`src/rtl/status_flag_ctrl.sv`:
```
`default_nettype none
// ============================================================================
// Module      : status_flag_ctrl
// Description : ZNCV status flag controller. Owns the committed flag
//               register, arbitrates stack restore / explicit write / masked
//               ALU update, keeps a LIFO save stack and evaluates branch
//               condition codes against the committed flags.
// Revision    : 1.0 - initial release
// ============================================================================
module status_flag_ctrl #(
    parameter int DEPTH = 4,
    parameter int PTR_W = 2
) (
    input  logic       clk,
    input  logic       rst_n,
    input  logic       i_alu_valid,
    input  logic [3:0] i_alu_flags,
    input  logic [3:0] i_alu_mask,
    input  logic       i_wr_valid,
    input  logic [3:0] i_wr_flags,
    input  logic       i_push,
    input  logic       i_pop,
    input  logic [3:0] i_cond,
    output logic [3:0] o_flags,
    output logic       o_cond_true,
    output logic       o_stack_empty,
    output logic       o_stack_full,
    output logic       o_drop,
    output logic       o_err
);

    localparam logic [PTR_W:0] c_FULL_COUNT = (PTR_W + 1)'(DEPTH);

    // Flag bit positions within {z,n,c,v}
    localparam int c_Z = 3;
    localparam int c_N = 2;
    localparam int c_C = 1;
    localparam int c_V = 0;

    logic [3:0]       r_flags;
    logic [PTR_W:0]   r_count;
    logic [3:0]       r_stack [DEPTH];
    logic             r_err;
    logic             r_drop;

    logic             w_empty;
    logic             w_full;
    logic             w_pop_ok;
    logic             w_push_ok;
    logic [PTR_W-1:0] w_top_idx;
    logic [PTR_W-1:0] w_wr_idx;
    logic [3:0]       w_flags_nxt;
    logic             w_drop_nxt;
    logic             w_err_nxt;
    logic [PTR_W:0]   w_count_nxt;
    logic             w_cond;

    assign w_empty   = (r_count == '0);
    assign w_full    = (r_count == c_FULL_COUNT);
    // Simultaneous push and pop cancel each other entirely
    assign w_pop_ok  = i_pop  & ~i_push & ~w_empty;
    assign w_push_ok = i_push & ~i_pop  & ~w_full;
    assign w_top_idx = PTR_W'(r_count - 1'b1);
    assign w_wr_idx  = PTR_W'(r_count);

    // Flag update arbitration: valid pop, then explicit write, then masked ALU
    always_comb begin
        w_flags_nxt = r_flags;
        w_drop_nxt  = 1'b0;
        if (w_pop_ok) begin
            w_flags_nxt = r_stack[w_top_idx];
            w_drop_nxt  = i_wr_valid | i_alu_valid;
        end else if (i_wr_valid) begin
            w_flags_nxt = i_wr_flags;
            w_drop_nxt  = i_alu_valid;
        end else if (i_alu_valid) begin
            w_flags_nxt = (r_flags & ~i_alu_mask) | (i_alu_flags & i_alu_mask);
        end
    end

    // Stack occupancy and sticky misuse error
    always_comb begin
        w_count_nxt = r_count;
        if (w_push_ok) begin
            w_count_nxt = r_count + 1'b1;
        end else if (w_pop_ok) begin
            w_count_nxt = r_count - 1'b1;
        end
        w_err_nxt = r_err
                  | (i_push & ~i_pop  & w_full)
                  | (i_pop  & ~i_push & w_empty);
    end

    // Committed state registers
    always_ff @(posedge clk or negedge rst_n) begin
        if (!rst_n) begin
            r_flags <= 4'b0000;
            r_count <= '0;
            r_err   <= 1'b0;
            r_drop  <= 1'b0;
        end else begin
            r_flags <= w_flags_nxt;
            r_count <= w_count_nxt;
            r_err   <= w_err_nxt;
            r_drop  <= w_drop_nxt;
        end
    end

    // Save stack storage; saves the flags as they were before this cycle's update
    always_ff @(posedge clk) begin
        if (w_push_ok) begin
            r_stack[w_wr_idx] <= r_flags;
        end
    end

    // Branch condition evaluation on committed flags (no forwarding)
    always_comb begin
        w_cond = 1'b0;
        case (i_cond)
            4'd0:    w_cond =  r_flags[c_Z];
            4'd1:    w_cond = ~r_flags[c_Z];
            4'd2:    w_cond =  r_flags[c_C];
            4'd3:    w_cond = ~r_flags[c_C];
            4'd4:    w_cond =  r_flags[c_N];
            4'd5:    w_cond = ~r_flags[c_N];
            4'd6:    w_cond =  r_flags[c_V];
            4'd7:    w_cond = ~r_flags[c_V];
            4'd8:    w_cond =  r_flags[c_C] & ~r_flags[c_Z];
            4'd9:    w_cond = ~r_flags[c_C] |  r_flags[c_Z];
            4'd10:   w_cond =  (r_flags[c_N] == r_flags[c_V]);
            4'd11:   w_cond =  (r_flags[c_N] != r_flags[c_V]);
            4'd12:   w_cond = ~r_flags[c_Z] &  (r_flags[c_N] == r_flags[c_V]);
            4'd13:   w_cond =  r_flags[c_Z] |  (r_flags[c_N] != r_flags[c_V]);
            4'd14:   w_cond = 1'b1;
            default: w_cond = 1'b0;
        endcase
    end

    assign o_flags       = r_flags;
    assign o_cond_true   = w_cond;
    assign o_stack_empty = w_empty;
    assign o_stack_full  = w_full;
    assign o_drop        = r_drop;
    assign o_err         = r_err;

endmodule
`default_nettype wire

```
`config.mk`:
```
export PLATFORM = asap7
export DESIGN_NAME = status_flag_ctrl
export DESIGN_NICKNAME = d
export VERILOG_FILES = /design/src/rtl/status_flag_ctrl.sv
export SDC_FILE = /design/constraint.sdc
export NUM_CORES = 1
export LEC_CHECK = 0
export ABC_CLOCK_PERIOD_IN_PS = 236
export BUFFER_PORTS_ARGS = -buffer_cell BUFx2_ASAP7_75t_R
export CAP_MARGIN = 20
export CORE_MARGIN = 0.5
export CORE_UTILIZATION = 56
export CORNER = BC
export DETAILED_ROUTE_END_ITERATION = 16
export PLACE_DENSITY = 0.87
export SETUP_SLACK_MARGIN = 10.0
export SLEW_MARGIN = 5
export SYNTH_ARGS = -nofsm -noshare
export SYNTH_HDL_FRONTEND = slang
export SYNTH_SLANG_ARGS = --single-unit
```
`constraint.sdc`:
```
# times in ps, capacitances in fF
create_clock -name clk -period 236 [get_ports clk]
set_clock_uncertainty 20 [all_clocks]
set_input_delay 11.8 -clock clk [delete_from_list [all_inputs] [get_ports clk]]
set_output_delay 11.8 -clock clk [all_outputs]
set_load 2 [all_outputs]
```
`asap7_excerpts/config.mk`:
```
# Some lines of asap7/config.mk
# The design's config.mk overrides what is set with ?=.
export DONT_USE_CELLS          = *x1p*_ASAP7* *xp*_ASAP7*
export DONT_USE_CELLS          += SDF* ICG*
export IO_PLACER_H             ?= M4
export IO_PLACER_V             ?= M5
export MIN_ROUTING_LAYER       ?= M2
export MIN_CLK_ROUTING_LAYER   ?= M4
export MAX_ROUTING_LAYER       ?= M7
```
`asap7_excerpts/tech.lef`:
```
# Some lines of asap7/lef/asap7_tech_1x_201209.lef
LAYER M2
  TYPE ROUTING ;
  DIRECTION HORIZONTAL ;
  WIDTH 0.018 ;
  PITCH 0.045 0.036 ;
END M2
LAYER M3
  TYPE ROUTING ;
  DIRECTION VERTICAL ;
  PITCH 0.036 ;
  WIDTH 0.018 ;
END M3
LAYER M4
  TYPE ROUTING ;
  DIRECTION HORIZONTAL ;
  PITCH 0.048 ;
  WIDTH 0.024 ;
END M4
LAYER M5
  TYPE ROUTING ;
  DIRECTION VERTICAL ;
  PITCH 0.048 ;
  WIDTH 0.024 ;
END M5
LAYER M6
  TYPE ROUTING ;
  DIRECTION HORIZONTAL ;
  PITCH 0.064 ;
  WIDTH 0.032 ;
END M6
LAYER M7
  TYPE ROUTING ;
  DIRECTION VERTICAL ;
  PITCH 0.064 ;
  WIDTH 0.032 ;
  TYPE ROUTING ;
  DIRECTION VERTICAL ;
END M7
# Some lines of asap7/lef/asap7sc7p5t_28_R_1x_220121a.lef
SITE asap7sc7p5t
  CLASS CORE ;
  SIZE 0.054 BY 0.270 ;
END asap7sc7p5t
```
`asap7_excerpts/setRC.tcl`:
```
# Some lines of asap7/setRC.tcl
# kohm/um and fF/um, for estimates until the routed wires are extracted.
set_layer_rc -layer M2 -resistance 4.62311E-02 -capacitance 1.84542E-01
set_layer_rc -layer M3 -resistance 3.63251E-02 -capacitance 1.53955E-01
set_layer_rc -layer M4 -resistance 2.03083E-02 -capacitance 1.89434E-01
set_layer_rc -layer M5 -resistance 1.93005E-02 -capacitance 1.71593E-01
set_layer_rc -layer M6 -resistance 1.18619E-02 -capacitance 1.76146E-01
set_layer_rc -layer M7 -resistance 1.25311E-02 -capacitance 1.47030E-01
set_wire_rc -signal -resistance 3.23151E-02 -capacitance 1.73323E-01
set_wire_rc -clock -resistance 5.13971E-02 -capacitance 1.44549E-01
```
`asap7_excerpts/cells.lib`:
```
/* Excerpt of the cell library that the flow read, with its values unchanged. Cells: for some kinds
   of gate, the type with the most total area after synthesis of run 1. Some cells of the worst
   setup path after layout of run 1 are included. Delay tables are given for some arcs of that path.
   All files have the units and conditions of the first. Other cells, attributes and tables are
   omitted. */
/* asap7/lib/NLDM/asap7sc7p5t_AO_RVT_FF_nldm_211120.lib.gz */
library (asap7sc7p5t_AO_RVT_FF_nldm_211120) {
  delay_model : table_lookup;
  capacitive_load_unit (1,ff);
  leakage_power_unit : "1pW";
  time_unit : "1ps";
  voltage_unit : "1V";
  nom_temperature : 0;
  nom_voltage : 0.77;
  operating_conditions (PVT_0P77V_0C) {
    process : 1;
    temperature : 0;
    voltage : 0.77;
  }
  cell (AO21x1_ASAP7_75t_R) {
    area : 0.08748;
    leakage_power () {
      value : 82.0151;
    }
    pin (Y) {
      direction : output;
      function : "(A1 * A2) + (B)";
      max_capacitance : 46.08;
    }
    pin (A1) {
      direction : input;
      capacitance : 0.620008;
    }
    pin (A2) {
      direction : input;
      capacitance : 0.634173;
    }
    pin (B) {
      direction : input;
      capacitance : 0.634463;
    }
  }
}
/* asap7/lib/NLDM/asap7sc7p5t_INVBUF_RVT_FF_nldm_220122.lib.gz */
library (asap7sc7p5t_INVBUF_RVT_FF_nldm_211120) {
  lu_table_template (delay_template_7x7_x1) {
    variable_1 : input_net_transition;
    variable_2 : total_output_net_capacitance;
  }
  cell (BUFx3_ASAP7_75t_R) {
    area : 0.08748;
    pin (Y) {
      direction : output;
      function : "A";
      max_capacitance : 92.16;
      timing () {
        related_pin : "A";
        timing_sense : positive_unate;
        timing_type : combinational;
        cell_rise (delay_template_7x7_x1) {
          index_1 ("5, 10, 20, 40, 80, 160, 320");
          index_2 ("1.44, 2.88, 5.76, 11.52, 23.04, 46.08, 92.16");
          values ( \
            "11.5991, 13.2707, 16.1685, 21.4832, 31.7658, 52.1587, 92.8633", \
            "13.1278, 14.7776, 17.6644, 22.9715, 33.2555, 53.6453, 94.3518", \
            "15.8255, 17.495, 20.3944, 25.6585, 35.9459, 56.3511, 97.0527", \
            "19.397, 21.1285, 24.0605, 29.4169, 39.6587, 60.0748, 100.767", \
            "24.01, 25.8579, 28.8689, 34.2457, 44.549, 64.9698, 105.804", \
            "29.7434, 31.8028, 35.0564, 40.4207, 50.6544, 71.1613, 111.883", \
            "36.184, 38.5544, 42.1955, 48.0169, 58.3653, 78.6883, 119.356" \
          );
        }
      }
    }
    pin (A) {
      direction : input;
      capacitance : 0.693513;
    }
  }
}
/* asap7/lib/NLDM/asap7sc7p5t_OA_RVT_FF_nldm_211120.lib.gz */
library (asap7sc7p5t_OA_RVT_FF_nldm_211120) {
  cell (OA21x2_ASAP7_75t_R) {
    area : 0.10206;
    leakage_power () {
      value : 118.393;
    }
    pin (Y) {
      direction : output;
      function : "(A1 * B) + (A2 * B)";
      max_capacitance : 92.16;
    }
    pin (A1) {
      direction : input;
      capacitance : 0.618357;
    }
    pin (A2) {
      direction : input;
      capacitance : 0.64849;
    }
    pin (B) {
      direction : input;
      capacitance : 0.636321;
    }
  }
}
/* asap7/lib/NLDM/asap7sc7p5t_SIMPLE_RVT_FF_nldm_211120.lib.gz */
library (asap7sc7p5t_SIMPLE_RVT_FF_nldm_250407) {
  lu_table_template (delay_template_7x7) {
    variable_1 : input_net_transition;
    variable_2 : total_output_net_capacitance;
  }
  cell (AND2x2_ASAP7_75t_R) {
    area : 0.08748;
    cell_leakage_power : 91.3895;
    leakage_power () {
      value : 91.3895;
    }
    pin (Y) {
      direction : output;
      function : "(A * B)";
      max_capacitance : 92.16;
    }
    pin (A) {
      direction : input;
      capacitance : 0.565527;
    }
    pin (B) {
      direction : input;
      capacitance : 0.577011;
    }
  }
  cell (AND3x1_ASAP7_75t_R) {
    area : 0.08748;
    pin (Y) {
      direction : output;
      function : "(A * B * C)";
      max_capacitance : 46.08;
      timing () {
        related_pin : "C";
        timing_sense : positive_unate;
        timing_type : combinational;
        cell_rise (delay_template_7x7) {
          index_1 ("5, 10, 20, 40, 80, 160, 320");
          index_2 ("0.72, 1.44, 2.88, 5.76, 11.52, 23.04, 46.08");
          values ( \
            "17.1344, 19.7394, 24.1915, 32.1907, 47.435, 77.6336, 137.918", \
            "17.804, 20.4043, 24.8589, 32.8505, 48.1122, 78.3154, 138.603", \
            "19.0026, 21.6116, 26.0782, 34.0846, 49.3432, 79.5548, 139.834", \
            "20.7297, 23.4116, 27.9541, 36.0842, 51.4143, 81.6178, 141.896", \
            "23.4045, 26.1564, 30.7353, 38.9204, 54.353, 84.6764, 144.965", \
            "27.0181, 29.9648, 34.7576, 43.1155, 58.604, 88.9535, 149.403", \
            "31.4445, 34.7351, 39.9432, 48.6956, 64.5387, 95.1238, 155.654" \
          );
        }
      }
    }
    pin (A) {
      direction : input;
      capacitance : 0.653322;
    }
    pin (B) {
      direction : input;
      capacitance : 0.612447;
    }
    pin (C) {
      direction : input;
      capacitance : 0.645417;
    }
  }
  cell (NAND2x1_ASAP7_75t_R) {
    area : 0.08748;
    cell_leakage_power : 73.0228;
    leakage_power () {
      value : 73.0228;
    }
    pin (Y) {
      direction : output;
      function : "(!A) + (!B)";
      max_capacitance : 46.08;
    }
    pin (A) {
      direction : input;
      capacitance : 1.07898;
    }
    pin (B) {
      direction : input;
      capacitance : 1.08055;
    }
  }
}
/* asap7/lib/NLDM/asap7sc7p5t_SEQ_RVT_FF_nldm_220123.lib */
library (asap7sc7p5t_SEQ_RVT_FF_nldm_220123) {
  lu_table_template (delay_template_7x7) {
    variable_1 : input_net_transition;
    variable_2 : total_output_net_capacitance;
  }
  cell (DFFASRHQNx1_ASAP7_75t_R) {
    area : 0.37908;
    pin (QN) {
      direction : output;
      function : "IQN";
      max_capacitance : 46.08;
      timing () {
        related_pin : "CLK";
        timing_sense : non_unate;
        timing_type : rising_edge;
        cell_fall (delay_template_7x7) {
          index_1 ("5, 10, 20, 40, 80, 160, 320");
          index_2 ("0.72, 1.44, 2.88, 5.76, 11.52, 23.04, 46.08");
          values ( \
            "36.5224, 40.4407, 46.7566, 56.3899, 71.9257, 99.6584, 153.253", \
            "38.0546, 41.9779, 48.2945, 57.9249, 73.4601, 101.169, 154.744", \
            "40.8568, 44.7739, 51.0991, 60.73, 76.2625, 103.966, 157.508", \
            "45.0069, 48.9207, 55.2367, 64.8754, 80.4174, 108.155, 161.747", \
            "50.5199, 54.4289, 60.7485, 70.3828, 85.9414, 113.695, 167.257", \
            "57.7569, 61.6462, 67.9493, 77.5765, 93.1119, 120.851, 174.49", \
            "66.8251, 70.6945, 76.9778, 86.5942, 102.135, 129.85, 183.41" \
          );
        }
      }
    }
    pin (CLK) {
      direction : input;
      capacitance : 0.503152;
    }
    pin (D) {
      direction : input;
      capacitance : 0.623429;
    }
    pin (RESETN) {
      direction : input;
      capacitance : 0.802909;
    }
    pin (SETN) {
      direction : input;
      capacitance : 1.16446;
    }
    ff (IQN,IQNN) {
      clear : "!SETN";
      clocked_on : "CLK";
      next_state : "!D";
      preset : "!RESETN";
    }
  }
  cell (DFFHQNx1_ASAP7_75t_R) {
    area : 0.2916;
    leakage_power () {
      value : 150.698;
    }
    pin (QN) {
      direction : output;
      function : "IQN";
      max_capacitance : 46.08;
    }
    pin (CLK) {
      direction : input;
      capacitance : 0.52201;
    }
    pin (D) {
      direction : input;
      capacitance : 0.62135;
    }
    ff (IQN,IQNN) {
      clocked_on : "CLK";
      next_state : "!D";
    }
  }
}
```
* The excerpt's cells in the synthesized netlist of run 1
** Cells by type
- DFFHQNx1 :: number 16, total area 4.666 sq um
- DFFASRHQNx1 :: number 9, total area 3.412 sq um
- NAND2x1 :: number 24, total area 2.100 sq um
- OA21x2 :: number 19, total area 1.939 sq um
- AO21x1 :: number 12, total area 1.050 sq um
- AND2x2 :: number 10, total area 0.875 sq um
- AND3x1 :: number 5, total area 0.437 sq um
- BUFx3 :: number 1, total area 0.087 sq um
- other types (20) :: number 72, total area 7.042 sq um
- all cells :: number 168, total area 21.608 sq um

* Worst setup path after layout of run 1, arc by arc
Extracted parasitics: loads include the wires, and delays are computed at the effective capacitance, not at the whole load.
** Launch
- Path type :: flip-flop to output port
- Launch clock arrival :: 35.4 ps
** Arc by arc
- DFFASRHQNx1 :: pins CLK to QN, edge in and out rise to fall, wire delay to the input 0.0 ps, input slew 28.9 ps, load capacitance 3.41 fF, cell delay 54.6 ps, output arrival 90.0 ps
- XNOR2x2 :: pins A to Y, edge in and out fall to rise, wire delay to the input 0.2 ps, input slew 30.2 ps, load capacitance 1.67 fF, cell delay 25.7 ps, output arrival 116.0 ps
- AND3x1 :: pins C to Y, edge in and out rise to rise, wire delay to the input 0.1 ps, input slew 9.9 ps, load capacitance 0.78 fF, cell delay 18.0 ps, output arrival 134.1 ps
- OA21x2 :: pins A2 to Y, edge in and out rise to rise, wire delay to the input 0.1 ps, input slew 9.5 ps, load capacitance 1.08 fF, cell delay 15.8 ps, output arrival 149.9 ps
- XOR2x2 :: pins A to Y, edge in and out rise to rise, wire delay to the input 0.1 ps, input slew 8.0 ps, load capacitance 0.77 fF, cell delay 23.1 ps, output arrival 173.2 ps
- AO221x1 :: pins B2 to Y, edge in and out rise to rise, wire delay to the input 0.1 ps, input slew 7.0 ps, load capacitance 0.77 fF, cell delay 17.3 ps, output arrival 190.5 ps
- BUFx3 :: pins A to Y, edge in and out rise to rise, wire delay to the input 0.1 ps, input slew 9.9 ps, load capacitance 2.13 fF, cell delay 13.8 ps, output arrival 204.4 ps
** End of the path
- Data arrival time :: 204.6 ps
- Required time :: 204.2 ps
- Setup slack :: -0.4 ps

==> out/qor.yml, run 1 <==
fin_cells: 283
setup_viol: 1
setup_ws_ps: -0.406
m4_usage_pct: 2.16
dp.cells: 247
power.switching_mw: 0.301
grt_pass1_wl_um: 685
rsz0062_at_grt: "yes"
grt_start_max_net_pins: 14
cap_violations: 0
cellPowerDensity_nw_per_um2: 30600
slew_headroom_pct: 80.9
worstHoldStart: "i_pop"
drv_slew: 0
coreArea_um2: 36.6
pwr-share-comb_pct: 53.3
synth_seq_area_share_pct: 37.4
fin_area_um2: 27.8
syn2layout_area_growth_pct: 28.7
ys_warn_count: 1
grt_pass1_vias: 1667
violations: "setup timing"
synth_area_leaders: "DFFHQNx1, DFFASRHQNx1, NAND2x1, OA21x2, AO21x1"
grt_busiest_layer: "M3"
max_freq_mhz: 4230
status: "finished with violations"
period_share_pct: 100
core.rowCount: 22
path_clk_slew_ps: 29
tns_ps: -0.406
crit_path_start_kind: "register"
synthCells: 168
use_m2_pct: 23.1
grt.total_usage_pct: 10.6
nets: 262
dr.pass1.iters: 3
io_buffer_count: 30
syn_area_per_cell_um2: 0.129
power.internal_mw: 0.549
die_h_um: 7.21
antennaDiodeCount: 0
critPathRequiredTime_ps: 204
synth_top_cell_area_share_pct: 21.6
cp-end-kind: "output port"
hold_violations: 0
hp-class: "primary input to register"
layout-drive-gt1-share_pct: 50.2
start_util_pct: 59.1
netSwitchingFraction_pct: 35.4
crit_type: "register to output port"
hold_slack_ps: 3.98
htree_levels: 1
ys_types: 28
synth_top_cell_by_area: "DFFHQNx1"
arrival_ps: 205
p_leak_nw: 15.9
max-vdd-ir-drop_mv: 8.01
drt_iter0_drc: 21
post-route-min-period_ps: 236
p_clk_share_pct: 8.1
synth.most_common_cell: "NAND2x1"
cts_buffers: 3
ys.flop_type: "DFFHQNx1"
timing.rr.start: "r_count[0]"
gp_congestion: 0.502
crit_start: "o_flags[0]"
grt_overflow_total: 0
clock_latency_ps: 36
seqPwrFrac_pct: 38.6
worst_pin_slew_ps: 61.2
clock_path_buffers: 2
viasPerCell: 6.18
detail_route.wl_per_cell_um: 1.52
die-area_um2: 52.0
clock_sinks: 25
nFillCells: 178
synth_area_um2: 21.6
pin_count: 31
root_buffer: "BUFx2"
drt.antenna.violating_nets: 0
placed_area_um2: 25.1
use_m3_pct: 23.6
post-route-util_pct: 76.0
crit_fanout: 4
wl_um: 430
dieWidth_um: 7.21
synthArstFlopShare_pct: 36.0
place_hpwl_um: 309
synth-seq-cells: 25
synthTopCellsByCount: "NAND2x1, OA21x2, DFFHQNx1"
cts_tree: "done"
drc: 0
vias: 1750
flip-flops by register name, summed over array words and instances, names as in the netlist:
signal and flops:
o_drop 1, o_err 1, r_stack 16, r_count 3, o_flags 4
cells in the final DEF, fill, tap and decap left out:
| cell | netlist | layout |
|---|---|---|
| AND2x2 | 10 | 10 |
| AND3x1 | 5 | 5 |
| AND3x2 | 2 | 2 |
| AO21x1 | 12 | 12 |
| AO21x2 | 2 | 2 |
| AO221x1 | 3 | 3 |
| AO22x1 | 1 | 1 |
| AOI211x1 | 1 | 1 |
| AOI21x1 | 7 | 7 |
| BUFx2 | 2 | 59 |
| BUFx3 | 1 | 9 |
| DFFASRHQNx1 | 9 | 9 |
| DFFHQNx1 | 16 | 16 |
| INVx1 | 15 | 15 |
| INVx2 | 1 | 1 |
| MAJx2 | 1 | 1 |
| NAND2x1 | 24 | 24 |
| NOR2x1 | 5 | 5 |
| OA211x2 | 7 | 7 |
| OA21x2 | 19 | 19 |
| OAI21x1 | 4 | 4 |
| OR2x2 | 3 | 3 |
| OR3x1 | 8 | 8 |
| OR3x2 | 1 | 1 |
| TIEHIx1 | 1 | 9 |
| XNOR2x2 | 5 | 5 |
| XOR2x2 | 1 | 1 |
metrics by stage:
step | setup WS, ps | total power [mW]
CTS | -0.962 | 0.838
global placement | 39.8 | 0.732
global route | -5.89 | 0.875
floorplan | 47.3 | 0.695
detailed placement | 37.1 | 0.740
finish | -0.406 | 0.850
layer usage:
metal	up-vias	routed length, um
M4	19	45
M5	0	8
M7	-	0
M3	105	222
M6	0	0
M1	702	-
M2	924	154
final cells by class:
class | instances | area [um^2] | area share (%)
Clock buffer | 4 | 0.292 | 1.05
Inverter | 16 | 0.714 | 2.57
Multi-Input combinational cell | 121 | 12.2 | 44.0
Sequential cell | 25 | 8.08 | 29.1
Tap cell | 44 | 1.28 | 4.61
Tie cell | 9 | 0.394 | 1.42
Timing Repair Buffer | 64 | 4.80 | 17.3
power groups by stage:
| stage | registers (mW) | clock network (mW) | logic [mW] |
|---|---|---|---|
| floorplan | 0.324 | 0 | 0.371 |
| global placement | 0.334 | 0 | 0.399 |
| detailed placement | 0.336 | 0 | 0.404 |
| CTS | 0.328 | 0.0701 | 0.441 |
| global route | 0.331 | 0.0732 | 0.471 |
| finish | 0.328 | 0.0688 | 0.453 |
path summary, 6_finish.rpt:
kind	slack, ps	cells after the start	end
setup / recovery	-0.4	6	o_cond_true
setup reg to reg	28	6	o_flags[0]
hold / removal	4	5	r_count[0]
min in group asynchronous	7	6	r_count[0]
max in group asynchronous	175	6	o_flags[0]
hold reg to reg	25	2	r_stack[0][2]
timing repair:
item / 4_1_cts / 5_1_grt
endpoints found under the setup margin: 1 / 1
pin swaps: 2 / 2
hold buffers: 26 / 0
hold endpoints to repair: 17 / 0
gates resized for setup: 1 / 0
setup buffers: 3 / 3
gates cloned: 0 / 0
worst max-delay path, cell delays in order (launching register included):
cell,delay (ps)
DFFASRHQNx1,55
XNOR2x2,26
AND3x1,18
OA21x2,16
XOR2x2,23
AO221x1,17
BUFx3,14
cell families after synthesis:
logic type | after synthesis | synth area share (%)
AO/OA/AOI/OAI | 56 | 27.9
XOR/XNOR | 6 | 4.45
adder cells (fa/ha/maj) | 1 | 0.607
buffers and inverters | 21 | 5.74
flip-flops | 25 | 37.4
other | 1 | 0.202
AND/OR/NAND/NOR | 58 | 23.7
No activity file was read; power rests on OpenSTA's default activity.
==> run 2: changes to the inputs <==
--- a/config.mk
+++ b/config.mk
@@ -9,10 +9,11 @@
 export BUFFER_PORTS_ARGS = -buffer_cell BUFx2_ASAP7_75t_R
 export CAP_MARGIN = 20
 export CORE_MARGIN = 0.5
-export CORE_UTILIZATION = 56
+export CORE_UTILIZATION = 57
 export CORNER = BC
+export CTS_BUF_LIST = BUFx8_ASAP7_75t_R
 export DETAILED_ROUTE_END_ITERATION = 16
-export PLACE_DENSITY = 0.87
+export PLACE_DENSITY = 0.88
 export SETUP_SLACK_MARGIN = 10.0
 export SLEW_MARGIN = 5
 export SYNTH_ARGS = -nofsm -noshare
==> run 2 against run 1 <==
- the run now ends clean
- power is 3.5% higher
- non-clock buffer count is 7 lower
- count of clock-buffer cells in the layout is 1 lower
- worst setup slack better by 8.3 ps
- die area is 1.5% lower
- critical path type unchanged
- critical endpoint unchanged
==> out/qor.yml, run 2 (synthesis gave the netlist of run 1 again) <==
final_cell_mix: "BUFx2, NAND2x1, OA21x2, DFFHQNx1, INVx1"
wl_um: 418
die_h_um: 7.16
layout_commonest_cell: "BUFx2"
grt_pass1_wl_um: 696
grt_pass1_vias: 1664
vias: 1764
drt_iter0_drc: 43
start_util_pct: 59.6
netSwitchingFraction_pct: 34.3
die-area_um2: 51.2
grt_overflow_total: 0
root_buffer: "BUFx8"
syn2layout_area_growth_pct: 27.5
p_leak_nw: 15.9
seqPwrFrac_pct: 36.8
cpPeakStageDelay_ps: 48
period_share_pct: 96.6
dieWidth_um: 7.16
gp_congestion: 0.494
pre_cts_ws_ps: 36.5
path_clk_slew_ps: 13
place_hpwl_um: 305
hold_slack_ps: 0.817
detail_route.wl_per_cell_um: 1.51
cap_violations: 0
clock_path_buffers: 2
arrival_ps: 196
cellPowerDensity_nw_per_um2: 31900
drt.antenna.violating_nets: 0
coreArea_um2: 36.2
slew_headroom_pct: 81.0
rsz0062_at_grt: "yes"
pwr-share-comb_pct: 50.7
nFillCells: 167
antennaDiodeCount: 0
max-vdd-ir-drop_mv: 8.23
io_buffer_count: 30
core.rowCount: 22
drt-m2-wl_um: 148
critPathRequiredTime_ps: 204
worstPathCellList: "XNOR2x2 > AND3x1 > OA21x2 > XOR2x2 > AO221x1 > BUFx3"
setup_ws_ps: 7.92
crit_slowest_cell: "DFFASRHQNx1"
crit_type: "register to output port"
largest_reg_flops: 16
cp-end-kind: "output port"
cts_tree: "done"
pin_count: 31
clock_latency_ps: 35
path_buf_inv: 1
htree_levels: 1
power.switching_mw: 0.302
nets: 255
drv_slew: 0
regArea_um2: 8.08
worst_pin_slew_ps: 60.8
setup_viol: 0
max_freq_mhz: 4380
viasPerCell: 6.39
hp-class: "primary input to register"
dr.pass1.iters: 2
top_register: "r_stack"
grt_start_max_net_pins: 15
tns_ps: 0
cts_buffers: 3
post-route-min-period_ps: 228
power.internal_mw: 0.577
multi_input_area_um2: 12.2
drc: 0
clock_sinks: 25
crit_family: "XOR/XNOR gates"
grt.total_usage_pct: 11.0
status: "completed"
routed-wl-m3_um: 215
crit_path_start_kind: "register"
hold_violations: 0
layout-drive-gt1-share_pct: 48.7
crit_fanout: 3
p_clk_share_pct: 12.5
dr_wl_m4_um: 39
## run 2: timing repair
item / in CTS / in global routing
cloned: 0 / 0
gates resized for setup: 1 / 0
pin swaps: 3 / 1
setup buffers: 4 / 0
setup endpoints to repair: 1 / 1
endpoints found under the hold margin: 16 / 0
hold buffers: 21 / 0
## run 2: worst reg2reg max path: cells and delay by family (launching register included)
| family | cells | stage delay [ps] |
|---|---|---|
| AOI/OAI and AO/OA | 3 | 51 |
| buffers and inverters | 2 | 37 |
| DFF | 1 | 54 |
| and+or+nand+nor | 1 | 23 |
## run 2: through the flow
stage          cell area [um^2]  util (%)  instances  power (mW)
2_1_floorplan              22.0         -        176       0.695
4_1_cts                    27.6      76.0        276       0.877
3_5_place_dp               25.1      69.2        247       0.739
3_3_place_gp               25.1      69.2        247       0.735
5_1_grt                    27.6      76.0        276       0.905
6_report                   27.6      76.0        276       0.879
## run 2: final timing paths
kind                                     from            end  slack, ps  cells after the start
worst max-delay path               o_flags[0]    o_cond_true          8                      6
worst min register to register  r_stack[1][0]  r_stack[1][0]         24                      2
worst min-delay path              i_alu_valid         o_drop        0.8                      3
min in group asynchronous               rst_n          o_err         11                      6
max in group asynchronous               rst_n     o_flags[0]        172                      6
worst max register to register     r_count[1]     o_flags[1]         37                      6
## run 2: layout make-up
cell class              count  area share, %
repair buffers             57           15.4
clock inverters             1          0.212
multi-input cells         121           44.4
inverters                  16           2.59
well taps                  44           4.66
flip-flops and latches     25           29.3
tie cells                   9           1.43
clock buffers               3           1.90
## run 2: power by group through the flow
stage	logic (mW)	registers, mW	clock network, mW
floorplan	0.371	0.324	0
global placement	0.402	0.333	0
detailed placement	0.406	0.333	0
CTS	0.443	0.323	0.111
global route	0.463	0.327	0.115
finish	0.445	0.324	0.110
## run 2: routing by layer
metal | part of all wire, % | GRT usage [%] | vias to the layer above
M2 | 35 | 24.5 | 927
M4 | 9.3 | 2.93 | 28
M7 | 0 | 0 | -
M1 | - | - | 688
M5 | 3.6 | 2.93 | 0
M3 | 51 | 22.9 | 121
M6 | 0 | 0 | 0
==> run 3: changes to the inputs <==
--- a/config.mk
+++ b/config.mk
@@ -13,6 +13,7 @@
 export CORNER = BC
 export CTS_BUF_LIST = BUFx8_ASAP7_75t_R
 export DETAILED_ROUTE_END_ITERATION = 16
+export MAX_ROUTING_LAYER = M5
 export PLACE_DENSITY = 0.88
 export SETUP_SLACK_MARGIN = 10.0
 export SLEW_MARGIN = 5
==> run 3 against run 2 <==
- non-clock buffer count stayed put
- first-iteration DRC count fell by 47%
- critical path depth did not move
- count of clock-buffer cells in the layout stayed put
- worst setup slack improved by 1.6 ps
- combinational power is essentially flat
- fmax up 0.71%
- final cell count is the same
- cell area stayed put
- global-route usage rose by 3.3 points
- critical endpoint unchanged
- largest cell class unchanged
==> out/qor.yml, run 3 (synthesis gave the netlist of run 1 again) <==
status: "completed"
power.internal_mw: 0.577
worst_pin_slew_ps: 59.4
critPathRequiredTime_ps: 204
drv_slew: 0
viasPerCell: 6.26
dp.cells: 247
crit_type: "register to output port"
io_buffer_count: 30
vias: 1729
drt_iter0_drc: 23
grt_pass1_wl_um: 709
largest_reg_flops: 16
max_freq_mhz: 4420
grt_overflow_total: 0
post-route-min-period_ps: 226
power.switching_mw: 0.303
fin_cells: 276
die_h_um: 7.16
tns_ps: 0
dr.pass1.iters: 2
htree_levels: 1
p_clk_share_pct: 12.5
nets: 255
detail_route.wl_per_cell_um: 1.54
die-area_um2: 51.2
hp-class: "primary input to register"
dieWidth_um: 7.16
start_util_pct: 59.6
cap_violations: 0
grt_start_max_net_pins: 15
pin_count: 31
max-vdd-ir-drop_mv: 8.08
hold_violations: 0
clock_sinks: 25
antennaDiodeCount: 0
period_share_pct: 96.0
top_register: "r_stack"
grt_pass1_vias: 1705
root_buffer: "BUFx8"
syn2layout_area_growth_pct: 27.5
hold_slack_ps: 1.22
seqPwrFrac_pct: 36.7
netSwitchingFraction_pct: 34.4
wl_um: 424
nFillCells: 156
p_leak_nw: 15.9
layout_commonest_cell: "BUFx2"
pre_cts_ws_ps: 36.5
drt.antenna.violating_nets: 0
grt.total_usage_pct: 14.3
path_clk_slew_ps: 13
slew_headroom_pct: 81.4
drc: 0
layout-drive-gt1-share_pct: 48.7
crit_path_start_kind: "register"
cts_buffers: 3
cellPowerDensity_nw_per_um2: 31900
arrival_ps: 195
place_hpwl_um: 306
cp-end-kind: "output port"
clock_path_buffers: 2
total_power_mw: 0.880
core.rowCount: 22
final_cell_mix: "BUFx2, NAND2x1, OA21x2, DFFHQNx1, INVx1"
setup_ws_ps: 9.52
crit_fanout: 3
rsz0062_at_grt: "yes"
coreArea_um2: 36.2
pwr-share-comb_pct: 50.7
cts_tree: "done"
clock_latency_ps: 36
gp_congestion: 0.547
setup_viol: 0
## run 3: through the flow
| stage | utilization, % | instance area [um^2] |
|---|---|---|
| global placement | 69.2 | 25.1 |
| CTS | 76.0 | 27.6 |
| floorplan | - | 22.0 |
| global route | 76.0 | 27.6 |
| detailed placement | 69.2 | 25.1 |
| finish | 76.0 | 27.6 |
## run 3: path summary, 6_finish.rpt
| check | start | to | slack [ps] | cells past startpoint |
|---|---|---|---|---|
| setup / recovery | o_flags[0] | o_cond_true | 10 | 6 |
| hold / removal | i_alu_valid | o_drop | 1 | 3 |
| setup reg to reg | r_count[1] | o_flags[2] | 38 | 6 |
| hold reg to reg | r_stack[1][0] | r_stack[1][0] | 24 | 2 |
| max in group asynchronous | rst_n | o_flags[2] | 170 | 6 |
| min in group asynchronous | rst_n | o_err | 12 | 6 |
## run 3: what timing repair did
action                                  CTS  global route
setup buffers                             4             0
pin swaps                                 3             0
hold buffers                             21             0
endpoints found under the setup margin    1             1
resized for setup                         1             0
hold endpoints to repair                 16             0
## run 3: per-layer routing
| metal | track usage [%] | vias up | routed length (um) |
|---|---|---|---|
| M7 | - | - | 0 |
| M6 | - | 0 | 0 |
| M5 | 2.40 | 0 | 14 |
| M4 | 2.85 | 27 | 34 |
| M3 | 23.2 | 107 | 216 |
| M2 | 24.6 | 907 | 159 |
| M1 | - | 688 | - |
## run 3: final cells by class
type	count	area, um^2	share of cell area [%]
inverters	16	0.714	2.59
tie cells	9	0.394	1.43
multi-input cells	121	12.2	44.4
clock buffers	3	0.525	1.90
well taps	44	1.28	4.66
flip-flops and latches	25	8.08	29.3
repair buffers	57	4.26	15.4
clock inverters	1	0.0583	0.212
## run 3: worst max-delay path, stage by stage (launching register included)
cell         delay (ps)
DFFASRHQNx1          47
XNOR2x2              25
AND3x1               18
OA21x2               16
XOR2x2               23
AO221x1              17
BUFx3                14
## run 3: power groups by stage
stage          clock, mW  combinational [mW]  sequential (mW)
5_1_grt            0.114               0.463            0.327
2_1_floorplan          0               0.371            0.324
6_report           0.110               0.446            0.323
3_3_place_gp           0               0.402            0.333
4_1_cts            0.110               0.443            0.324
3_5_place_dp           0               0.406            0.333
